[src/rtl/shift_mult_n_pkg.sv]
// ---------------------------------------------------------------------------
// shift_mult_pkg
// Shared definitions for the shift-and-add multiplier family:
//   state_t        - controller states (IDLE, CALC, FIN)
//   MODE_UNSIGNED  - signed_mode encoding for unsigned operands
//   MODE_SIGNED    - signed_mode encoding for two's-complement operands
//   MAG_W          - width of the generic magnitude helper (largest legal WIDTH)
//   mag_f()        - two's-complement magnitude of a sign-extended MAG_W value
// ---------------------------------------------------------------------------
package shift_mult_pkg;

  typedef enum logic [1:0] {
    IDLE = 2'd0,
    CALC = 2'd1,
    FIN  = 2'd2
  } state_t;

  localparam logic MODE_UNSIGNED = 1'b0;
  localparam logic MODE_SIGNED   = 1'b1;

  localparam int MAG_W = 32;

  // Callers sign-extend (signed mode) or zero-extend (unsigned mode) their
  // operand to MAG_W bits first, so one function serves every WIDTH. The most
  // negative WIDTH-bit value becomes +2^(WIDTH-1), which still fits after the
  // caller truncates back to WIDTH bits as an unsigned magnitude.
  function automatic logic [MAG_W-1:0] mag_f(input logic [MAG_W-1:0] v);
    logic [MAG_W-1:0] r;
    if (v[MAG_W-1]) begin
      r = ~v + 32'd1;
    end else begin
      r = v;
    end
    return r;
  endfunction

endpackage

[src/rtl/shift_mult_n.sv]
// ---------------------------------------------------------------------------
// shift_mult_n
// Sequential shift-and-add multiplier, WIDTH x WIDTH -> 2*WIDTH, one
// multiplier bit per clock. Signed operation multiplies magnitudes and
// applies the sign at the end.
//
// Ports:
//   clk          in   rising-edge clock
//   sig          in   synchronous active-high reset
//   start        in   operation request, sampled only while idle
//   signed_mode  in   1 = two's complement operands/result, 0 = unsigned
//   ina          in   WIDTH-bit multiplicand
//   inb          in   WIDTH-bit multiplier
//   busy         out  high while an operation is in progress
//   done         out  one-cycle pulse when out is updated
//   out          out  2*WIDTH-bit product, held until the next done
//
// Timing: start sampled at edge k -> WIDTH iterations on edges k+1..k+WIDTH
// -> result and done on edge k+WIDTH+1.
// ---------------------------------------------------------------------------
module shift_mult_n
  import shift_mult_pkg::*;
#(
  parameter  int WIDTH = 8,
  localparam int CNT_W = $clog2(WIDTH + 1)
) (
  input  logic               clk,
  input  logic               sig,
  input  logic               start,
  input  logic               signed_mode,
  input  logic [WIDTH-1:0]   ina,
  input  logic [WIDTH-1:0]   inb,
  output logic               busy,
  output logic               done,
  output logic [2*WIDTH-1:0] out
);

  state_t               r_state;
  logic                 r_mode;
  logic                 r_sign_x;   // operand sign bits differ
  logic [2*WIDTH-1:0]   r_mcand;    // multiplicand, pre-shifted by cnt
  logic [WIDTH-1:0]     r_mplier;   // multiplier, consumed LSB first
  logic [2*WIDTH-1:0]   r_acc;
  logic [CNT_W-1:0]     r_cnt;

  logic [MAG_W-1:0]     w_a_ext;
  logic [MAG_W-1:0]     w_b_ext;
  logic [WIDTH-1:0]     w_a_mag;
  logic [WIDTH-1:0]     w_b_mag;
  logic                 w_neg;

  // Extend operands to the helper width according to the requested mode.
  always_comb begin
    w_a_ext = MAG_W'(ina);
    w_b_ext = MAG_W'(inb);
    if (signed_mode == MODE_SIGNED) begin
      w_a_ext = MAG_W'($signed(ina));
      w_b_ext = MAG_W'($signed(inb));
    end else begin
      w_a_ext = MAG_W'(ina);
      w_b_ext = MAG_W'(inb);
    end
  end

  assign w_a_mag = WIDTH'(mag_f(w_a_ext));
  assign w_b_mag = WIDTH'(mag_f(w_b_ext));

  // A zero product is never negated, so negative zero cannot appear.
  assign w_neg = (r_mode == MODE_SIGNED) && r_sign_x && (r_acc != '0);

  // Controller and datapath: IDLE -> CALC (WIDTH cycles) -> FIN -> IDLE.
  always_ff @(posedge clk) begin
    if (sig) begin
      r_state  <= IDLE;
      r_mode   <= MODE_UNSIGNED;
      r_sign_x <= 1'b0;
      r_mcand  <= '0;
      r_mplier <= '0;
      r_acc    <= '0;
      r_cnt    <= '0;
      busy     <= 1'b0;
      done     <= 1'b0;
      out      <= '0;
    end else begin
      done <= 1'b0;
      case (r_state)
        IDLE: begin
          if (start) begin
            r_mode   <= signed_mode;
            r_sign_x <= ina[WIDTH-1] ^ inb[WIDTH-1];
            r_mcand  <= {{WIDTH{1'b0}}, w_a_mag};
            r_mplier <= w_b_mag;
            r_acc    <= '0;
            r_cnt    <= '0;
            busy     <= 1'b1;
            r_state  <= CALC;
          end else begin
            busy    <= 1'b0;
            r_state <= IDLE;
          end
        end
        CALC: begin
          // Shifting the multiplicand each cycle is equivalent to adding
          // multiplicand << cnt; the 2*WIDTH accumulator cannot overflow.
          if (r_mplier[0]) begin
            r_acc <= r_acc + r_mcand;
          end else begin
            r_acc <= r_acc;
          end
          r_mcand  <= r_mcand << 1;
          r_mplier <= r_mplier >> 1;
          r_cnt    <= r_cnt + CNT_W'(1);
          if (r_cnt == CNT_W'(WIDTH - 1)) begin
            r_state <= FIN;
          end else begin
            r_state <= CALC;
          end
        end
        FIN: begin
          if (w_neg) begin
            out <= (~r_acc) + {{(2*WIDTH-1){1'b0}}, 1'b1};
          end else begin
            out <= r_acc;
          end
          done    <= 1'b1;
          busy    <= 1'b0;
          r_state <= IDLE;
        end
        default: begin
          busy    <= 1'b0;
          r_state <= IDLE;
        end
      endcase
    end
  end

endmodule
[config.mk]
export PLATFORM = ihp-sg13g2
export DESIGN_NAME = shift_mult_n
export DESIGN_NICKNAME = d
export VERILOG_FILES = /design/src/rtl/shift_mult_n_pkg.sv /design/src/rtl/shift_mult_n.sv
export SDC_FILE = /design/constraint.sdc
export NUM_CORES = 1
export LEC_CHECK = 0
export ABC_AREA = 1
export CORE_ASPECT_RATIO = 0.8
export CORE_UTILIZATION = 55
export DETAILED_ROUTE_END_ITERATION = 8
export DONT_BUFFER_PORTS = 1
export PLACE_DENSITY = 0.73
export SLEW_MARGIN = 20
export SYNTH_ARGS = -nofsm -noshare
export SYNTH_HDL_FRONTEND = slang
export SYNTH_SLANG_ARGS = --single-unit
[constraint.sdc]
create_clock -name clk -period 3.4 [get_ports clk]
set_input_delay 0 -clock clk [delete_from_list [all_inputs] [get_ports clk]]
set_output_delay 0 -clock clk [all_outputs]
set_load 0.01 [all_outputs]
==> PnR_summary.wiki, run 1 <==
{| class="wikitable"
! Metric !! Value
|-
| Row count || 26
|-
| Proportion of layout cells with a drive suffix above 1 || roughly 5.8%
|-
| Clk Latency, worst-skew pair || ~0.33 ns
|-
| RePlAce Congestion || 0.463
|-
| DRC violation count after routing || 0
|-
| Antenna violations before repair || 0
|-
| Input/output buffers || 0
|-
| Count of cells resized by post-cts repair || 0
|-
| Layout area overhead || 20.1%
|-
| Count of distinct cell types in the synthesized netlist || 28
|-
| First-pass GRT wire length || 20.5 mm
|-
| Total die area || roughly 22000 µm²
|-
| Clock root buffer master || buf_4
|-
| Top cells by area, synth || dfrbpq_1 (46%), nand2_1 (11%), a21oi_1 (7.2%)
|-
| Synthesized netlist cell count || around 490
|-
| Total routing resource utilization after global routing || approximately 8%
|-
| Final nets || about 630
|-
| Pins over their fanout limit || 1
|-
| Switching power summed over all nets || about 300 µW
|-
| Max-cap viol count || 0
|-
| Pins Over Slew Limit || 0
|-
| Final worst-path setup slack || around 1.4 ns
|-
| Cell depth of the worst hold path || 6
|-
| Iteration-0 DRC Markers || 183
|-
| Highest net fanout along the worst path || 8
|-
| Number of antenna-violating nets in the routed design || 0
|-
| Per-instance average area after synthesis || 14.1 µm²
|-
| Maximum number of pins on one net before global-route repair || between 40 and 50
|-
| Launch point of the worst hold path || signed_mode
|-
| DR vias || 3459
|-
| Largest area contributor in the synthesized netlist || dfrbpq_1
|-
| Register area share after synthesis || 46.5%
|-
| Synth Cell Area || 6960 µm²
|-
| Setup skew after layout || ~0.0022 ns
|-
| Run status || finished, violations left
|-
| Yosys warning total || 1
|-
| Proportion of power drawn by combinational gates || 5.9%
|-
| Number of buffers between clock root and the deepest sink || 2
|-
| Startpoint of the worst register-to-register path || r_acc[2]
|-
| Slowest CP cell || dfrbpq_1
|-
| Clock tree from TritonCTS || built
|-
| Violated checks || max-fanout violations
|-
| Arrival time at the worst endpoint || 2.22 ns
|-
| Worst min-delay path category || in -> reg
|-
| Unrepaired setup endpoints after global routing || false
|-
| Least-Margin Pin Slew || about 0.35 ns
|-
| CORE AREA || about 12000 µm²
|-
| Remaining Overflow, GRT || 0
|-
| Final period demand of the worst path || slightly above 2 ns
|-
| Endpoint of the lowest-slack register-to-register path || out[2]
|-
| Leakage dissipation || about 0.29 µW
|-
| Die Width || between 150 and 200 µm
|-
| Hold Fails Final Rpt || 0
|-
| Top cell type's share of synthesized area || a little under half
|-
| Part of the total power dissipated in sequential elements || ~61%
|-
| Crit. End Element || flip-flop
|-
| Die Span Y || between 100 and 150 µm
|-
| Summed negative setup slack over all endpoints || 0 ns
|-
| Final core occ || about two thirds
|-
| Worst-case reg-to-reg path depth || 18
|-
| Final Hold Slack || between 0.015 and 0.02 ns
|-
| Cell repeated most along the worst path || nor2_2
|-
| Max_slew headroom || between 80% and 90%
|-
| Diode insertion count for antenna repair || 0
|-
| Internal power || 1480 µW
|-
| Post-route fraction of the period consumed by the critical path || 59.3%
|-
| Number of vias per cell || 5.55
|-
| Achievable Freq || 0.496 GHz
|-
| Critical path class || reg -> reg
|-
| Number of global-route vias before repair || approximately 3400
|-
| Power per unit of standard cell area || 212 nW/µm²
|-
| Required time reported for the critical path endpoint || about 3.6 ns
|-
| Setup slack on the worst flop-to-flop path || about 1.4 ns
|-
| H-tree depth reported by CTS || 4
|-
| DP Wirelength || between 9 and 10 mm
|-
| Clk network pwr share || 33.3%
|-
| Worst path max stage delay || between 0.2 and 0.25 ns
|-
| Clock sink total || 66
|-
| N_taps || 0
|-
| Wire length per cell after detailed routing || 20.1 µm
|-
| Count of TritonRoute iterations in the first routing pass || 4
|-
| Number of storage elements in the synthesis netlist || 66
|-
| Post-Route WL || ~12 mm
|-
| Hold Path Sink || r_mcand[4]
|-
| Number of setup violations in the final report || 0
|-
| Chain of cells forming the critical path || inv_2 -> nand3_1 -> nand2b_2 -> nor2_2 -> nand2_2 -> nor2_2 -> nand3_1 -> nor2_2 -> nand2_2 -> nor2_2 -> nand2_2 -> o21ai_1 -> a21oi_2 -> a21o_1 -> buf_1 -> o21ai_1 -> xnor2_1 -> a22oi_1
|-
| Starting Density || between 50% and 60%
|-
| Kind of start point of the critical path || flip-flop
|-
| VDD IR max || approximately 4700 µV
|-
| Clock-pin slew on the worst setup and hold paths || 0.03 ns
|-
| Worst Setup Slack post-DPL || 1.41 ns
|-
| Top-level port count || 38
|-
| Number of buffers inserted during clock tree synthesis || 17
|-
| Switching part of the total || approximately 17%
|}
-- power groups by stage --
stage	combinational [µW]	sequential, µW	clock (µW)
detailed placement	71.7	1090	0
finish	105	1080	590
floorplan	60.8	1090	0
global route	117	1080	651
CTS	99.2	1080	601
global placement	70.0	1090	0
-- cell type report --
cell class	count	area, µm²
fill	630	3960
multi-input combinational	350	3240
sequential	66	3230
timing repair buffer	52	613
tie	66	479
clock buffer	17	392
inverter	58	321
clock inverter	14	76.2
-- per-layer routing --
metal | wire [µm] | share of wire (%) | GRT usage [%] | vias up
Metal1 | - | - | - | 1868
Metal2 | 6580 | 53 | 21.4 | 1514
Metal3 | 5510 | 44 | 12.7 | 77
Metal4 | 408 | 3.3 | 0 | 0
Metal5 | 0 | 0 | 0 | -
-- cell usage after synthesis (all sizes together) --
cell	count
a21o	5
nor2b	2
tiehi	1
or2	2
xor2	6
and3	1
and2	3
nor4	1
buf	19
xnor2	21
nand2	115
inv	58
a22oi	38
nand3b	8
o21ai	25
nor3	5
dfrbpq	66
nand3	22
nand2b	10
a21oi	56
nor2	30
-- cell families after synthesis --
family | synth area share (%)
AOI/OAI and AO/OA | 17.5
xor gates and xnor gates | 5.63
buffers and inverters | 6.86
DFF | 46.5
other | 0.104
and+or+nand+nor | 23.5
-- placed cells by master (no fill, tap or decap), drive strengths merged --
cell | synthesis | layout
nand3 | 22 | 22
nor4 | 1 | 1
nand2 | 115 | 115
nand2b | 10 | 10
nand3b | 8 | 8
buf | 19 | 43
and2 | 3 | 3
dlygate4sd3 | 0 | 26
dfrbpq | 66 | 66
a21o | 5 | 5
and3 | 1 | 1
tiehi | 1 | 66
or2 | 2 | 2
xor2 | 6 | 6
nor2b | 2 | 2
a22oi | 38 | 38
nor2 | 30 | 30
nor3 | 5 | 5
a21oi | 56 | 56
inv | 58 | 72
o21ai | 25 | 25
xnor2 | 21 | 21
-- registers in the layout (all words and copies together) (netlist names) --
register,count
r_acc,16
r_cnt,4
r_sign_x,1
done,1
r_state,2
r_mcand,16
out,16
busy,1
r_mplier,8
r_mode,1
-- worst max path at each step --
stage	startpoint	endpoint	slack, ns	cells after the start
floorplan	r_acc[2]	out[8]	1.66	18
global placement	r_acc[2]	out[2]	1.50	18
detailed placement	r_acc[2]	out[2]	1.41	18
CTS	r_acc[2]	out[2]	1.39	18
global route	r_acc[2]	out[2]	1.15	18
finish	r_acc[2]	out[2]	1.38	18
-- worst max-delay path: cells and delay by family (launching register included) --
kind            cells  cell delay (ns)
simple gates       10             0.81
xor+xnor            1             0.11
flops               1             0.21
buf+inv             2             0.20
compound gates      5             0.56
-- repair_timing --
| item | 4_1_cts | 5_1_grt |
|---|---|---|
| hold buffers | 26 | 0 |
| setup buffers | 0 | 0 |
| endpoints found under the hold margin | 53 | 0 |
-- through the flow --
stage	instances	area [µm²]	total power, µW
after floorplan	559	7430	1150
after global placement	558	7410	1160
after detailed placement	558	7410	1160
after CTS	615	8300	1780
after global routing	623	8360	1850
final	623	8360	1770
(Power assumes the default switching activity.)
==> run 2: changes to the inputs <==
==> constraint.sdc (replaced) <==
create_clock -name clk -period 1.95 [get_ports clk]
set_input_delay 0 -clock clk [delete_from_list [all_inputs] [get_ports clk]]
set_output_delay 0 -clock clk [all_outputs]
set_load 0.01 [all_outputs]
==> run 2 against run 1 <==
Compared with the run above: sequential cell count unchanged; non-clock buffer count increased by 38; cell count increased by 6.1%; die area unchanged; the run ends with max-fanout violations, negative setup slack unresolved; global-route usage increased by 0.13 points; via count increased by 4.6%.
==> PnR_summary.wiki, run 2 (synthesis results as in run 1) <==
{| class="wikitable"
! Metric !! Value
|-
| Die Span Y || 136 µm (unchanged)
|-
| Crit path buf inv count || 3 (was 2)
|-
| Clock tree from TritonCTS || built (unchanged)
|-
| Row count || 26 (unchanged)
|-
| Clock root buffer master || buf_4 (unchanged)
|-
| Least-Margin Pin Slew || 0.397 ns (was 0.347 ns)
|-
| Most frequent cells in the layout || nand2_1 (100), inv_1 (68), tiehi (66) (was nand2_1 (105), inv_1 (69), dfrbpq_1 (66), tiehi (66), a21oi_1 (55))
|-
| Final worst-path setup slack || -0.0455 ns (was 1.38 ns)
|-
| Top-level port count || 38 (unchanged)
|-
| Total die area || 21800 µm² (unchanged)
|-
| Antenna violations before repair || 0 (unchanged)
|-
| Worst Setup Slack post-DPL || -0.0227 ns (was 1.41 ns)
|-
| Maximum number of pins on one net before global-route repair || 33 (was 46)
|-
| Diode insertion count for antenna repair || 0 (unchanged)
|-
| DRC violation count after routing || 0 (unchanged)
|-
| Worst path max stage delay || 0.20 ns (was 0.21 ns)
|-
| VDD IR max || 5060 µV (was 4750 µV)
|-
| Final Hold Slack || 0.0824 ns (was 0.0187 ns)
|-
| Clock-pin slew on the worst setup and hold paths || 0.03 ns (about the same)
|-
| Leakage dissipation || 0.270 µW (was 0.288 µW)
|-
| Standard cell area after detailed placement || 7440 µm² (was 7410 µm²)
|-
| Pins over their fanout limit || 1 (unchanged)
|-
| Die Width || 161 µm (unchanged)
|-
| Max-cap viol count || 0 (unchanged)
|-
| Chain of cells forming the critical path || inv_2 -> nand3_1 -> nand2b_2 -> nor2_2 -> nand2_2 -> nor2_2 -> nand3_1 -> nor2_2 -> nand2_2 -> nor2_2 -> nand2_2 -> o21ai_1 -> a21oi_2 -> a21o_2 -> buf_8 -> buf_1 -> nand2_2 -> xnor2_1 -> a22oi_1 (was inv_2 -> nand3_1 -> nand2b_2 -> nor2_2 -> nand2_2 -> nor2_2 -> nand3_1 -> nor2_2 -> nand2_2 -> nor2_2 -> nand2_2 -> o21ai_1 -> a21oi_2 -> a21o_1 -> buf_1 -> o21ai_1 -> xnor2_1 -> a22oi_1)
|-
| DP Wirelength || 8.99 mm (was 9.10 mm)
|-
| N_taps || 0 (unchanged)
|-
| Setup skew after layout || 0.00459 ns (was 0.00218 ns)
|-
| Wire length per cell after detailed routing || 19.9 µm (was 20.1 µm)
|-
| Number of buffers inserted during clock tree synthesis || 17 (unchanged)
|-
| Kind of start point of the critical path || flip-flop (unchanged)
|-
| Pins Over Slew Limit || 0 (unchanged)
|-
| Arrival time at the worst endpoint || 2.21 ns (was 2.22 ns)
|-
| Remaining Overflow, GRT || 0 (unchanged)
|-
| Clk Latency, worst-skew pair || 0.34 ns (was 0.33 ns)
|-
| Commonest non-fill, non-tap cell in the layout || nand2_1 (unchanged)
|-
| Worst min-delay path category || in -> reg (unchanged)
|-
| CORE AREA || 12300 µm² (unchanged)
|-
| Max_slew headroom || 84.2% (was 86.2%)
|-
| Highest net fanout along the worst path || 6 (was 8)
|-
| Run status || finished, violations left (unchanged)
|-
| Final period demand of the worst path || 2.00 ns (was 2.02 ns)
|-
| Input/output buffers || 0 (unchanged)
|-
| Layout area overhead || 26.1% (was 20.1%)
|-
| First-pass GRT wire length || 20.8 mm (was 20.5 mm)
|-
| Number of buffers between clock root and the deepest sink || 2 (unchanged)
|-
| Critical path class || reg -> reg (unchanged)
|-
| RePlAce Congestion || 0.460 (was 0.463)
|-
| Slowest CP cell || dfrbpq_2 (was dfrbpq_1)
|-
| Proportion of layout cells with a drive suffix above 1 || 7.72% (was 5.78%)
|-
| Clock sink total || 66 (unchanged)
|-
| Final nets || 669 (was 631)
|-
| Post-Route WL || 13.1 mm (was 12.5 mm)
|-
| DR vias || 3617 (was 3459)
|-
| Total routing resource utilization after global routing || 8.35% (was 8.23%)
|-
| Top delay family on crit path || simple AND/OR/NAND/NOR gates (unchanged)
|-
| Starting Density || 56.5% (unchanged)
|-
| Required time reported for the critical path endpoint || 2.16 ns (was 3.61 ns)
|-
| Post-route fraction of the period consumed by the critical path || 102% (was 59.3%)
|-
| Power per unit of standard cell area || 353 nW/µm² (was 212 nW/µm²)
|-
| Unrepaired setup endpoints after global routing || true (was false)
|-
| Achievable Freq || 0.501 GHz (was 0.496 GHz)
|-
| H-tree depth reported by CTS || 4 (unchanged)
|-
| Crit. End Element || flip-flop (unchanged)
|-
| Iteration-0 DRC Markers || 262 (was 183)
|-
| Number of antenna-violating nets in the routed design || 0 (unchanged)
|-
| Largest registers in the final layout || out x16, r_acc x16, r_mcand x16 (unchanged)
|-
| Hold Fails Final Rpt || 0 (unchanged)
|-
| Tot Pwr || 3100 µW (was 1770 µW)
|-
| Number of global-route vias before repair || 3440 (was 3425)
|-
| Number of setup violations in the final report || 4 (was 0)
|-
| Count of TritonRoute iterations in the first routing pass || 4 (unchanged)
|-
| Final cell area excluding filler cells || 8780 µm² (was 8360 µm²)
|-
| Violated checks || max-fanout violations, negative setup slack (was max-fanout violations)
|-
| Number of vias per cell || 5.47 (was 5.55)
|}
run 2: cell types whose count changed in the layout (fill, tap and decap cells not counted), sizes merged:
cell	delta
dlygate4sd3	+10
buf	+28
run 2: final timing paths:
check / start / end / slack [ns] / cells after the start
worst max-delay path: r_acc[0] / out[1] / -0.05 / 19
worst min-delay path: sig / r_acc[10] / 0.08 / 2
worst max register to register: r_acc[0] / out[1] / -0.05 / 19
worst min register to register: r_state[1] / r_state[0] / 0.31 / 1
run 2: repair_timing:
item                                   4_1_cts  5_1_grt
setup endpoints to repair                    7       24
pin swaps                                    3       13
setup buffers                                5       26
gates cloned                                 0        0
gates resized for setup                      4       10
endpoints found under the hold margin       55        0
hold buffers                                36        0
run 2: layer usage:
layer   vias to the layer above  global-route usage (%)  wire, µm
Metal2                     1587                    21.5      7060
Metal3                       80                    13.0      5660
Metal5                        -                       0         0
Metal1                     1950                       -         -
Metal4                        0                   0.108       426
run 2: final cells by class:
cell class                      count  area, µm²
Fill cell                         600       3540
Timing Repair Buffer               90       1000
Sequential cell                    66       3240
Tie cell                           66        479
Clock inverter                     14       76.2
Clock buffer                       17        392
Multi-Input combinational cell    350       3270
Inverter                           58        323
run 2: stage by stage:
step | TNS (ns) | utilization [%] | cells
6_report | -0.118 | 71.3 | 661
5_1_grt | -1.99 | 71.3 | 661
4_1_cts | 0 | 69.3 | 633
3_5_place_dp | -0.0249 | 60.4 | 561
3_3_place_gp | 0 | 60.4 | 561
2_1_floorplan | 0 | - | 559
run 2: worst register-to-register path, stage delays in order, from the launching register on:
cell and delay, ns:
dfrbpq_2 0.20, inv_2 0.04, nand3_1 0.10, nand2b_2 0.15, nor2_2 0.07, nand2_2 0.06
nor2_2 0.06, nand3_1 0.12, nor2_2 0.09, nand2_2 0.07, nor2_2 0.09, nand2_2 0.07
o21ai_1 0.14, a21oi_2 0.09, a21o_2 0.18, buf_8 0.10, buf_1 0.07, nand2_2 0.03
xnor2_1 0.09, a22oi_1 0.05
run 2: power breakdown:
group	internal (µW)	switching (µW)
clock	640	401
combinational	73.4	101
sequential	1870	15.0
total	2580	517
